$ cat config.mk
export PLATFORM = ihp-sg13g2
export DESIGN_NAME = arbitro_compuerta_flat
export DESIGN_NICKNAME = d
export VERILOG_FILES = /design/src/rtl/arbitro_compuerta_pkg.sv /design/src/rtl/arbitro_compuerta_if.sv /design/src/rtl/contador_intentos.sv /design/src/rtl/arbitro_compuerta.sv /design/src/flat_wrapper.sv
export SDC_FILE = /design/constraint.sdc
export NUM_CORES = 1
export LEC_CHECK = 0
export ABC_AREA = 1
export BUFFER_PORTS_ARGS = -buffer_cell sg13g2_buf_2
export CAP_MARGIN = 20
export CORE_AREA = 30 30 93 96
export CTS_CLUSTER_SIZE = 5
export DETAILED_ROUTE_END_ITERATION = 16
export DIE_AREA = 0 0 123 126
export GPL_TIMING_DRIVEN = 0
export PLACE_DENSITY_LB_ADDON = 0.15
export SYNTH_ARGS = -nofsm -noshare
export SYNTH_HDL_FRONTEND = slang
export SYNTH_SLANG_ARGS = --single-unit
export TNS_END_PERCENT = 50
$ cat constraint.sdc
create_clock -name Clk -period 1.6 [get_ports Clk]
set_input_delay 0.48 -clock Clk [delete_from_list [all_inputs] [get_ports Clk]]
set_output_delay 0.48 -clock Clk [all_outputs]
set_load 0.005 [all_outputs]
$ cat src/rtl/arbitro_compuerta_pkg.sv
// Shared definitions for the gate arbiter: FSM state encoding, the idle-keypad
// constant and the default values of the arbiter parameters.
package arbitro_compuerta_pkg;

  typedef enum logic [2:0] {
    StCerrado    = 3'd0,
    StEsperaPin  = 3'd1,
    StAbiertoEnt = 3'd2,
    StAbiertoSal = 3'd3,
    StAlarma     = 3'd4,
    StBloqueo    = 3'd5
  } estado_t;

  // Keypad value meaning "no PIN presented".
  localparam logic [7:0]  PinInactivo    = 8'h00;

  localparam logic [7:0]  PinCorrectoDef = 8'h08;
  localparam int unsigned MaxIntentosDef = 3;
  localparam int unsigned TAbiertoDef    = 16;

endpackage

$ cat src/rtl/arbitro_compuerta_if.sv
// Lane/keypad/gate signal bundle for the gate arbiter.
//   master : drives vehicle sensors, keypad and Termino; observes gate status.
//   slave  : the arbiter side.
interface arbitro_compuerta_if;
  logic       Vehiculo_ent;
  logic       Vehiculo_sal;
  logic [7:0] Pin;
  logic       Termino;
  logic       Abierto;
  logic       Cerrado;
  logic       Concede_ent;
  logic       Concede_sal;
  logic       Alarma;
  logic       Bloqueo;

  modport master (
    output Vehiculo_ent, Vehiculo_sal, Pin, Termino,
    input  Abierto, Cerrado, Concede_ent, Concede_sal, Alarma, Bloqueo
  );

  modport slave (
    input  Vehiculo_ent, Vehiculo_sal, Pin, Termino,
    output Abierto, Cerrado, Concede_ent, Concede_sal, Alarma, Bloqueo
  );
endinterface

$ cat src/rtl/contador_intentos.sv
// PIN attempt detector and saturating wrong-attempt counter.
//   Clk, Reset : clock, asynchronous active-low reset
//   pin        : keypad value (PinInactivo = idle)
//   cuenta_en  : wrong attempts are counted only while high
//   borrar     : clear the counter (wins over counting)
//   pin_ok     : this cycle is an attempt and matches PIN_CORRECTO
//   pin_mal    : this cycle is an attempt and does not match
//   limite     : wrong attempt that brings the counter to MAX_INTENTOS
module contador_intentos
  import arbitro_compuerta_pkg::*;
#(
  parameter logic [7:0]  PIN_CORRECTO = PinCorrectoDef,
  parameter int unsigned MAX_INTENTOS = MaxIntentosDef
) (
  input  logic       Clk,
  input  logic       Reset,
  input  logic [7:0] pin,
  input  logic       cuenta_en,
  input  logic       borrar,
  output logic       pin_ok,
  output logic       pin_mal,
  output logic       limite
);

  logic       pin_activo_q;
  logic [1:0] cnt_q, cnt_d;
  logic       intento;

  // An attempt is the first cycle of a non-idle keypad value; holding counts once.
  assign intento = (pin != PinInactivo) && !pin_activo_q;
  assign pin_ok  = intento && (pin == PIN_CORRECTO);
  assign pin_mal = intento && (pin != PIN_CORRECTO);
  assign limite  = pin_mal && ((32'(cnt_q) + 32'd1) >= MAX_INTENTOS);

  always_comb begin
    cnt_d = cnt_q;
    if (borrar) begin
      cnt_d = 2'd0;
    end else if (cuenta_en && pin_mal && (cnt_q != 2'd3)) begin
      cnt_d = cnt_q + 2'd1;
    end
  end

  always_ff @(posedge Clk or negedge Reset) begin
    if (!Reset) begin
      pin_activo_q <= 1'b0;
      cnt_q        <= 2'd0;
    end else begin
      pin_activo_q <= (pin != PinInactivo);
      cnt_q        <= cnt_d;
    end
  end

endmodule

$ cat src/rtl/arbitro_compuerta.sv
// Parking gate arbiter: serves an entry lane (PIN protected) and an exit lane,
// with open-time limit, wrong-PIN alarm and tailgating lockout.
//   Clk, Reset : clock, asynchronous active-low reset
//   bus        : lane sensors, keypad, Termino in; gate status and grants out
// All outputs are registered from the next state.
module arbitro_compuerta
  import arbitro_compuerta_pkg::*;
#(
  parameter logic [7:0]  PIN_CORRECTO = PinCorrectoDef,
  parameter int unsigned MAX_INTENTOS = MaxIntentosDef,
  parameter int unsigned T_ABIERTO    = TAbiertoDef
) (
  input logic              Clk,
  input logic              Reset,
  arbitro_compuerta_if.slave bus
);

  estado_t    estado_q, estado_d;
  logic [7:0] timer_q, timer_d;
  logic       rr_sal_q, rr_sal_d;  // 1: exit lane has priority on a tie
  logic       cuenta_en, borrar;
  logic       pin_ok, pin_mal, limite;
  logic       fin_timer;
  logic       abierto_q, concede_ent_q, concede_sal_q, alarma_q, bloqueo_q;

  contador_intentos #(
    .PIN_CORRECTO (PIN_CORRECTO),
    .MAX_INTENTOS (MAX_INTENTOS)
  ) u_contador (
    .Clk       (Clk),
    .Reset     (Reset),
    .pin       (bus.Pin),
    .cuenta_en (cuenta_en),
    .borrar    (borrar),
    .pin_ok    (pin_ok),
    .pin_mal   (pin_mal),
    .limite    (limite)
  );

  assign fin_timer = (timer_q == 8'(T_ABIERTO - 1));

  always_comb begin
    estado_d  = estado_q;
    rr_sal_d  = rr_sal_q;
    cuenta_en = 1'b0;
    borrar    = 1'b0;
    unique case (estado_q)
      StCerrado: begin
        if (bus.Vehiculo_sal && bus.Vehiculo_ent) begin
          estado_d = rr_sal_q ? StAbiertoSal : StEsperaPin;
        end else if (bus.Vehiculo_sal) begin
          estado_d = StAbiertoSal;
        end else if (bus.Vehiculo_ent) begin
          estado_d = StEsperaPin;
        end
      end
      StEsperaPin: begin
        if (!bus.Vehiculo_ent) begin
          estado_d = StCerrado;  // counter kept across departures
        end else begin
          cuenta_en = 1'b1;
          if (pin_ok) begin
            borrar   = 1'b1;
            estado_d = StAbiertoEnt;
          end else if (limite) begin
            estado_d = StAlarma;
          end
        end
      end
      StAbiertoEnt: begin
        if (bus.Termino && bus.Vehiculo_ent) begin
          estado_d = StBloqueo;  // another car followed the served one
        end else if (bus.Termino || fin_timer) begin
          estado_d = StCerrado;
          rr_sal_d = 1'b1;
        end
      end
      StAbiertoSal: begin
        if (bus.Termino || fin_timer) begin
          estado_d = StCerrado;
          rr_sal_d = 1'b0;
        end
      end
      StAlarma: begin
        cuenta_en = 1'b1;  // saturates, so further wrong PINs are harmless
        if (pin_ok) begin
          borrar   = 1'b1;
          estado_d = StCerrado;
        end
      end
      StBloqueo: begin
        if (pin_ok) begin
          estado_d = StCerrado;
        end
      end
      default: estado_d = StCerrado;
    endcase
  end

  // Timer runs only while staying in an open state; restarts at 0 on entry.
  always_comb begin
    timer_d = 8'd0;
    if ((estado_d == estado_q) &&
        ((estado_q == StAbiertoEnt) || (estado_q == StAbiertoSal))) begin
      timer_d = timer_q + 8'd1;
    end
  end

  always_ff @(posedge Clk or negedge Reset) begin
    if (!Reset) begin
      estado_q      <= StCerrado;
      timer_q       <= 8'd0;
      rr_sal_q      <= 1'b1;
      abierto_q     <= 1'b0;
      concede_ent_q <= 1'b0;
      concede_sal_q <= 1'b0;
      alarma_q      <= 1'b0;
      bloqueo_q     <= 1'b0;
    end else begin
      estado_q      <= estado_d;
      timer_q       <= timer_d;
      rr_sal_q      <= rr_sal_d;
      abierto_q     <= (estado_d == StAbiertoEnt) || (estado_d == StAbiertoSal);
      concede_ent_q <= (estado_d == StEsperaPin) || (estado_d == StAbiertoEnt);
      concede_sal_q <= (estado_d == StAbiertoSal);
      alarma_q      <= (estado_d == StAlarma);
      bloqueo_q     <= (estado_d == StBloqueo);
    end
  end

  assign bus.Abierto     = abierto_q;
  assign bus.Cerrado     = !abierto_q;
  assign bus.Concede_ent = concede_ent_q;
  assign bus.Concede_sal = concede_sal_q;
  assign bus.Alarma      = alarma_q;
  assign bus.Bloqueo     = bloqueo_q;

  // pin_mal is consumed inside the counter; kept visible for debug.
  logic unused_pin_mal;
  assign unused_pin_mal = pin_mal;

endmodule
$ cat src/flat_wrapper.sv
// flat-port wrapper written by rule: the top's interface ports become plain ports
module arbitro_compuerta_flat import arbitro_compuerta_pkg::*;
#(
  parameter logic [7:0]  PIN_CORRECTO = PinCorrectoDef,
  parameter int unsigned MAX_INTENTOS = MaxIntentosDef,
  parameter int unsigned T_ABIERTO    = TAbiertoDef
)
  (Clk, Reset, bus_Vehiculo_ent, bus_Vehiculo_sal, bus_Pin, bus_Termino, bus_Abierto, bus_Cerrado, bus_Concede_ent, bus_Concede_sal, bus_Alarma, bus_Bloqueo);
  arbitro_compuerta_if bus_i ();
  input logic Clk;
  input logic Reset;
  input wire logic [$bits(bus_i.Vehiculo_ent)-1:0] bus_Vehiculo_ent;
  input wire logic [$bits(bus_i.Vehiculo_sal)-1:0] bus_Vehiculo_sal;
  input wire logic [$bits(bus_i.Pin)-1:0] bus_Pin;
  input wire logic [$bits(bus_i.Termino)-1:0] bus_Termino;
  output wire logic [$bits(bus_i.Abierto)-1:0] bus_Abierto;
  output wire logic [$bits(bus_i.Cerrado)-1:0] bus_Cerrado;
  output wire logic [$bits(bus_i.Concede_ent)-1:0] bus_Concede_ent;
  output wire logic [$bits(bus_i.Concede_sal)-1:0] bus_Concede_sal;
  output wire logic [$bits(bus_i.Alarma)-1:0] bus_Alarma;
  output wire logic [$bits(bus_i.Bloqueo)-1:0] bus_Bloqueo;
  assign bus_i.Vehiculo_ent = bus_Vehiculo_ent;
  assign bus_i.Vehiculo_sal = bus_Vehiculo_sal;
  assign bus_i.Pin = bus_Pin;
  assign bus_i.Termino = bus_Termino;
  assign bus_Abierto = bus_i.Abierto;
  assign bus_Cerrado = bus_i.Cerrado;
  assign bus_Concede_ent = bus_i.Concede_ent;
  assign bus_Concede_sal = bus_i.Concede_sal;
  assign bus_Alarma = bus_i.Alarma;
  assign bus_Bloqueo = bus_i.Bloqueo;
  arbitro_compuerta #(.PIN_CORRECTO(PIN_CORRECTO), .MAX_INTENTOS(MAX_INTENTOS), .T_ABIERTO(T_ABIERTO)) u_core (.Clk(Clk), .Reset(Reset), .bus(bus_i));
endmodule
# ---- Yosys cells after proc, flatten, opt, wreduce, memory -nomap -nowiden
# Index checks and enable logic that the tools add are counted.
dict set report word_totals {
  regBits 20
  in_bits 13
  output_inout_bits 6
}
dict set report op_classes {
  add_sub_neg 3
  order_cmp 1
  n_eq_ne 18
  mux 23
  reduce_logical 21
}
# cell n
set op_table {}
lappend op_table {{$mux W3} 9}
lappend op_table {{$eq A8 B4 Y1 const B} 2}
lappend op_table {{$pmux W3 S5} 1}
lappend op_table {{$eq A3 B2 Y1 const B} 4}
lappend op_table {{$eq A3 B3 Y1 const B} 4}
lappend op_table {{$logic_and A1 B1 Y1} 9}
lappend op_table {{$add A8 B1 Y8 const B} 1}
lappend op_table {{$mux W8} 1}
lappend op_table {{$ne A8 B4 Y1 const B} 1}
lappend op_table {{$reduce_bool A8 Y1} 1}
lappend op_table {{$eq A3 B1 Y1 const B} 2}
lappend op_table {{$mux W1} 6}
lappend op_table {{$mux W2} 3}
lappend op_table {{$pmux W1 S2} 3}
lappend op_table {{$logic_or A1 B1 Y1} 4}
lappend op_table {{$ne A2 B1 Y1 const B} 2}
lappend op_table {{$ne A2 B2 Y1 const B} 2}
lappend op_table {{$reduce_and A4 Y1} 1}
lappend op_table {{$reduce_bool A2 Y1} 2}
lappend op_table {{$add A2 B1 Y3 const B} 1}
lappend op_table {{$eq A3 B3 Y1} 1}
lappend op_table {{$ge A3 B2 Y1 const B} 1}
lappend op_table {{$logic_not A3 Y1} 1}
lappend op_table {{$add A2 B1 Y2 const B} 1}
lappend op_table {{2 further kinds} 3}

# ---- Longest topological paths before layout
# Gate-level depths: netlist of the first run.
dict set report logic_depth {
  depth_word 11
  ltp_mapped 11
  ltp_nobuf 11
}

# ---- Hierarchy
# Synthesis of the first run repeated with hierarchy kept, for this count alone.
dict set report unflattened {
  cells_unflattened 119
  area_unflattened_um2 1776.2
}
# module n_inst cells_each area_each_um2 seq_area_each_um2
set by_module_without_submodules {}
lappend by_module_without_submodules {arbitro_compuerta 1 91 1413.3 783.8}
lappend by_module_without_submodules {contador_intentos 1 28 362.9 147.0}

# ---- Worst setup path after synthesis of the first run
# OpenSTA, ideal clock, no wires.
dict set report synth_timing {
  kind {input to register}
  startpoint {in bus_Pin[2]}
  endpoint {reg u_core.concede_ent_q (netlist: u_core.bus.Concede_ent)}
  setup_ns 0.119
  arrival_ns 1.097
  required_time_ns 1.481
  slack_ns 0.384
  stages 7
  n_path_buf 0
  cell_sequence {nor2_1 nand2_1 nor3_1 a21oi_1 a21oi_1 nand2_2 nor2b_2}
}
dict set report synth_between {
  elab_chain_len 10
}
# element line
set synth_lines {}
lappend synth_lines {{start: declaration} flat_wrapper.sv:14} ;# input wire logic [$bits(bus_i.Pin)-1:0] bus_Pin;
lappend synth_lines {{$reduce_bool A8 Y1} contador_intentos.sv:30} ;# assign intento = (pin != PinInactivo) && !pin_activo_q;
lappend synth_lines {{$logic_and A1 B1 Y1} contador_intentos.sv:30}
lappend synth_lines {{$logic_and A1 B1 Y1} contador_intentos.sv:32} ;# assign pin_mal = intento && (pin != PIN_CORRECTO);
lappend synth_lines {{$logic_and A1 B1 Y1} contador_intentos.sv:33} ;# assign limite = pin_mal && ((32'(cnt_q) + 32'd1) >= MAX_INTENTOS);
lappend synth_lines {{$mux W3} arbitro_compuerta.sv:65} ;# end else if (limite) begin
lappend synth_lines {{$mux W3} arbitro_compuerta.sv:62} ;# if (pin_ok) begin
lappend synth_lines {{$mux W3} arbitro_compuerta.sv:58} ;# if (!bus.Vehiculo_ent) begin
lappend synth_lines {{$pmux W3 S5 *} arbitro_compuerta.sv:47} ;# unique case (estado_q)
lappend synth_lines {{$eq A3 B1 Y1 or $eq A3 B2 Y1 (tied branches)} arbitro_compuerta.sv:124} ;# concede_ent_q <= (estado_d == StEsperaPin) || (estado_d == StAbiertoEnt);
lappend synth_lines {{$logic_or A1 B1 Y1 *} arbitro_compuerta.sv:124}
lappend synth_lines {{end signal: assignment} arbitro_compuerta.sv:124}
lappend synth_lines {{end: declaration} arbitro_compuerta.sv:24} ;# logic abierto_q, concede_ent_q, concede_sal_q, alarma_q, bloqueo_q;
# Every way passes the cells marked *; elsewhere a longest branch is shown, timed or not.
# A chain may end at the register's enable or synchronous reset.

# ---- Worst setup path after layout of the first run
# Same ends and word-level chain as after synthesis.

==> flow_summary.ini, run 1 <==
[drt]
drt-pass1-iter-count = 4
detail_route.wirelength.metal2_mm = 1.78
detailroute.wirelength.metal3_mm = 1.16
routed_wl_mm = 3.02
wl_per_cell_um = 20.6
antenna_violating_nets_post_route = 0
viasPerCell = 5.41
wl_metal4_um = 75
first_iter_violations = 32
route.vias.total = 796
drt_drc_violations_left = 0

[die]
die_height_um = 126
die_width_um = 123
core-area_um2 = 4010
io_pins = 19
fp-row-count = 17
die-area_um2 = 15500
initial_utilization_pct = 44.2
well_tap_count = 0

[power_and_ir_drop]
comb_power_share_pct = 24.0
pwr-share-seq_pct = 62.5
power.leakage_nw = 131
netSwitchingFraction_pct = 22.5
power_per_cell_area_nw_per_um2 = 613
vdd_drop_max_v = 0.00326
p_clk_share_pct = 13.6
p_int_uw = 956
total_net_switching_power_uw = 278

[clock_tree]
cts.reportedPaths.clkPinSlew_ns = 0.05
clock_path_buffers = 2
postCtsHoldBufs = 0
clock_sink_count = 19
cts.htree.levels = 2
cts_tree = done
post_cts.resized_instances = 0
tritoncts.num_buffers = 5
cts.root.buffer_cell = sg13g2_buf_2
clk-insertion-delay-late_ns = 0.19
post_cts_setup_buffers = 0

[sta]
worst-slew-pin-transition_ns = 0.241
fanout_violations = 0
rsz0062_at_grt = no
final-hold-violation-count = 0
relSlewSlack_pct = 90.4
fmax_ghz = 0.803
finalMaxSlewViolations = 0
timing.final.crit_share_pct = 77.8
final_setup_violating_endpoints = 0
setup_skew_after_layout_ns = 0.00939
setup_tns_ns = 0
finalWorstPathRequiredPeriod_ns = 1.25

[synth]
syn_area_um2 = 1770
synth-seq-cells = 19
synth.top_cell.area_share_pct = 52.6
postSynthNetCount = 132
synthesis.area_per_instance_um2 = 14.9
synth.area.top_cells = sg13g2_dfrbpq_1 (53%), sg13g2_nor2_1 (9.8%), sg13g2_nor3_1 (5.1%), sg13g2_nand2_1 (4.5%), sg13g2_inv_1 (4.3%)
synth-seq-area-share_pct = 52.6
synth_cell_types = 19
netlist_instances = 119
yosys_warnings = 1
synth_top_cell_by_area = sg13g2_dfrbpq_1

[layout]
layout.cells.most_common_list = sg13g2_nor2_1 (24), sg13g2_buf_2 (23), sg13g2_dfrbpq_1 (19), sg13g2_inv_1 (15), sg13g2_nand2_1 (11)
final_cell_count_no_fill = 147
post_route_cells_drive_above_1_share_pct = 23.1
layout.cells.most_common = sg13g2_nor2_1
num_antenna_cells = 0
final_net_count = 161
final.fill_count = 247
layout.core_utilization_pct = 50.2
sequential_cell_area_um2 = 931
area_delta_synth_final_pct = 13.7
area_of_combinational_cells_with_multiple_inputs_um2 = 726

[worst_hold_path]
worstHoldStart = u_core.timer_q[0]
min_path_cells = 1
worstHoldPathType = reg2reg

[placement]
placed_cells = 141
portBuffers = 18
routabilityCongestion = 0.493
place.detailed.hpwl_mm = 2.43

[critical_path]
critical_path_required_ns = 1.67
timing.reg2reg.worst_path_depth = 7
worst_setup_path_start_kind = input pin
cp-end-kind = register
setup.worst_path.start = bus_Pin[2]
master_of_the_slowest_instance_on_the_critical_path = sg13g2_nor3_1
worst_ep_arrival_time_ns = 1.31
worstReg2RegStart = u_core.estado_q[1]
worstPathCellList = buf_2, nor2_1, nand2_1, nor3_1, a21oi_1, a21oi_1, nand2_2, nor2b_2
timing.setup.critical_path_class = in2reg
crit_path_largest_cell_delay_ns = 0.22
path_common_cell = sg13g2_a21oi_1
crit_path_max_fanout = 4
reg2reg_slack_ns = 0.50

[global_routing]
grt_pass1_wl_mm = 4.85
antenna_found_initial = 0
grt_usage_pct = 2.94
overflow = 0
grt_max_degree = 9
grt_pass1_vias = 829

[status]
run_status = completed

[run]
max_cap_viol_count = 0
==> power by group through the flow <==
stage / Clock [mW] / Sequential (mW) / Combinational, mW
floorplan: 0 / 0.779 / 0.203
global placement: 0 / 0.782 / 0.294
detailed placement: 0 / 0.781 / 0.301
CTS: 0.173 / 0.771 / 0.302
global route: 0.192 / 0.775 / 0.327
finish: 0.167 / 0.771 / 0.296
==> worst paths after layout <==
check,endpoint
max,u_core.bus.Concede_ent
max in group asynchronous,u_core.bus.Concede_sal
min reg2reg,u_core.timer_q[0]
min in group asynchronous,u_core.timer_q[3]
min,u_core.timer_q[0]
max reg2reg,u_core.u_contador.cnt_q[1]
==> cell usage after synthesis, drive strengths merged <==
cell	number
nand4	1
nor2b	10
dfrbpq	19
a21oi	3
nor4	1
inv	16
nand2	16
nand2b	5
nor3	11
o21ai	2
nand3	8
buf	1
mux2	1
and2	1
nor2	24
==> cells by family (layout without fill, tap and decap cells) <==
kind of cell	count (synthesis)	count (layout)	share of synthesized area (%)
AO/OA/AOI/OAI	5	5	2.56
AND/OR/NAND/NOR	77	77	37.4
flip-flops	19	19	52.6
buffers and inverters	17	45	6.45
multiplexers	1	1	1.02
==> final cells by class <==
cell class,instances,share of cell area [%]
Timing Repair Buffer,22,9.55
Clock inverter,1,0.270
Clock buffer,5,2.25
Inverter,16,4.50
Sequential cell,19,46.2
Multi-Input combinational cell,83,36.0
Buffer,1,1.17
==> flip-flops by register name, summed over array words and instances (netlist names) <==
register,count
u_core.rr_sal_q,1
u_core.u_contador.pin_activo_q,1
u_core.bus.Alarma,1
u_core.u_contador.cnt_q,2
u_core.timer_q,8
u_core.bus.Concede_ent,1
u_core.estado_q,3
u_core.bus.Concede_sal,1
u_core.bus.Bloqueo,1
==> worst max-delay path, delay by kind of cell <==
family	cells	cell delay (ns)
buffers and inverters	1	0.06
AO/OA/AOI/OAI	2	0.28
AND/OR/NAND/NOR	5	0.48
==> stage by stage <==
step | hold slack [ns] | instance area (µm²) | worst slack, ns | power (mW)
final | 0.288 | 2010 | 0.355 | 1.23
after global routing | 0.317 | 2010 | 0.278 | 1.29
after CTS | 0.292 | 2010 | 0.361 | 1.25
after detailed placement | 0.277 | 1960 | 0.169 | 1.08
after global placement | 0.268 | 1930 | 0.166 | 1.08
after floorplan | 0.255 | 1770 | 0.384 | 0.982
==> layer usage <==
layer | global-route usage [%] | up-vias | part of all wire [%]
Metal5 | 0 | - | 0
Metal2 | 7.77 | 334 | 59
Metal3 | 4.41 | 16 | 38
Metal4 | 0 | 0 | 2.5
Metal1 | - | 446 | -
Power figures use the tool's default switching activity.
==> run 2, diff against run 1 <==
- clock period: 1.6 -> 1 ns (I/O delays scaled with it)
==> run 2 against run 1 <==
Net effect:
- sequential power grew 62%
- largest cell class unchanged
- critical path type is now reg2reg
- count of clock-buffer cells in the layout is the same
- clock skew shrank 0.0012 ns
- highest routed layer unchanged
==> flow_summary.ini, run 2 (synthesized netlist as in run 1, its figures left out) <==
[status]
run_status = completed

[power_and_ir_drop]
p_total_mw = 2.09
power_per_cell_area_nw_per_um2 = 935
power.leakage_nw = 118
netSwitchingFraction_pct = 23.3
comb_power_share_pct = 27.8
p_int_mw = 1.60
p_clk_share_pct = 12.6
pwr-share-seq_pct = 59.6
vdd_drop_max_v = 0.00655
total_net_switching_power_uw = 487

[layout]
area_of_combinational_cells_with_multiple_inputs_um2 = 798
num_antenna_cells = 0
layout.cells.most_common = sg13g2_buf_2
largest_register = u_core.timer_q
reg_top3 = u_core.timer_q (8), u_core.estado_q (3), u_core.u_contador.cnt_q (2)
layout.cells.most_common_list = sg13g2_buf_2 (25), sg13g2_buf_1 (22), sg13g2_nor2_1 (20), sg13g2_inv_1 (12), sg13g2_dfrbpq_1 (12)
area_delta_synth_final_pct = 26.1
post_route_cells_drive_above_1_share_pct = 36.7
final_net_count = 180
fin_area_um2 = 2230
final.fill_count = 245
flip_flop_count_of_the_largest_register_after_layout = 8
sequential_cell_area_um2 = 943

[clock_tree]
cts.htree.levels = 2
clock_path_buffers = 2
postCtsHoldBufs = 0
tritoncts.num_buffers = 5
cts_tree = done
cts.reportedPaths.clkPinSlew_ns = 0.06
cts.root.buffer_cell = sg13g2_buf_2
clock_sink_count = 19
clk-insertion-delay-late_ns = 0.19

[worst_hold_path]
worstHoldPathType = in2reg

[sta]
timing.final.crit_share_pct = 99.9
final_setup_violating_endpoints = 0
fmax_ghz = 1.00
fanout_violations = 0
finalMaxSlewViolations = 0
final-hold-violation-count = 0
finalWorstPathRequiredPeriod_ns = 0.999
setup_skew_after_layout_ns = 0.00823
setup_slack_ns = 0.000684
worst-slew-pin-transition_ns = 0.228
rsz0062_at_grt = yes
relSlewSlack_pct = 90.9

[die]
fp-row-count = 17
die_height_um = 126
initial_utilization_pct = 44.2
core-area_um2 = 4010
well_tap_count = 0
die-area_um2 = 15500
die_width_um = 123
io_pins = 19

[global_routing]
grt_usage_pct = 2.97
antenna_found_initial = 0
overflow = 0
grt_pass1_wl_mm = 5.02
grt_max_degree = 9
grt_pass1_vias = 805

[critical_path]
crit_path_max_fanout = 6
worst_ep_arrival_time_ns = 1.08
timing.setup.critical_path_class = reg2reg
worst_setup_path_start_kind = register
cp-end-kind = register
critical_path_required_ns = 1.08

[placement]
place.detailed.hpwl_mm = 2.49
dpl-instance-area_um2 = 1980
pre_cts_slack_ns = -0.155
routabilityCongestion = 0.475
portBuffers = 18

[run]
max_cap_viol_count = 0

[drt]
wl_per_cell_um = 20.2
drt_drc_violations_left = 0
routed_wl_mm = 3.36
route.vias.total = 863
antenna_violating_nets_post_route = 0
drt-pass1-iter-count = 4
first_iter_violations = 65
viasPerCell = 5.20
## run 2: metrics by stage
stage	instances	setup TNS [ns]	hold WS [ns]	util, %
final	166	0	0.276	55.7
after global routing	166	-0.378	0.262	55.7
after CTS	154	-0.0623	0.268	51.9
after detailed placement	141	-0.894	0.272	49.3
after global placement	137	-0.667	0.268	48.6
after floorplan	119	0	0.255	-
## run 2: worst paths after layout
path,startpoint,to,slack [ns],depth (start not counted)
max,u_core.estado_q[1],u_core.bus.Concede_ent,0.0007,10
min,bus_Pin[3],u_core.u_contador.pin_activo_q,0.28,2
max reg2reg,u_core.estado_q[1],u_core.bus.Concede_ent,0.0007,10
min reg2reg,u_core.timer_q[7],u_core.timer_q[7],0.32,2
max in group asynchronous,Reset,u_core.bus.Concede_sal,0.29,3
min in group asynchronous,Reset,u_core.timer_q[0],0.42,2
## run 2: layer usage
metal   up-vias  routed length (µm)  GRT usage, %
Metal3       18                1160          4.03
Metal4        0                 112             0
Metal2      361                2090          8.43
Metal5        -                   0             0
Metal1      484                   -             -
## run 2: what timing repair did
item	in CTS	in global routing
resized for setup	7	19
setup endpoints to repair	10	9
pin swaps	8	13
setup buffers	8	12
## run 2: power by group through the flow
stage	sequential [mW]	clock, mW	combinational [mW]
2_1_floorplan	1.25	0	0.328
3_3_place_gp	1.25	0	0.475
3_5_place_dp	1.25	0	0.484
4_1_cts	1.24	0.275	0.520
5_1_grt	1.25	0.298	0.637
6_report	1.25	0.263	0.581
## run 2: final cells by class
class,count,share of cell area (%)
flip-flops and latches,19,42.2
multi-input cells,83,35.7
repair buffers,42,15.3
inverters,16,4.47
clock buffers,5,2.03
clock inverters,1,0.244
## run 2: worst max-delay path, cell delays in order, from the launching register on
cell and delay, ns:
sg13g2_dfrbpq_2 0.20, sg13g2_inv_4 0.04, sg13g2_nand3_1 0.11, sg13g2_buf_1 0.11, sg13g2_a21oi_2 0.07, sg13g2_nor2b_2 0.12
sg13g2_nand2_2 0.06, sg13g2_nand2_2 0.05, sg13g2_nand2_2 0.06, sg13g2_nand2_2 0.04, sg13g2_nor2b_2 0.03
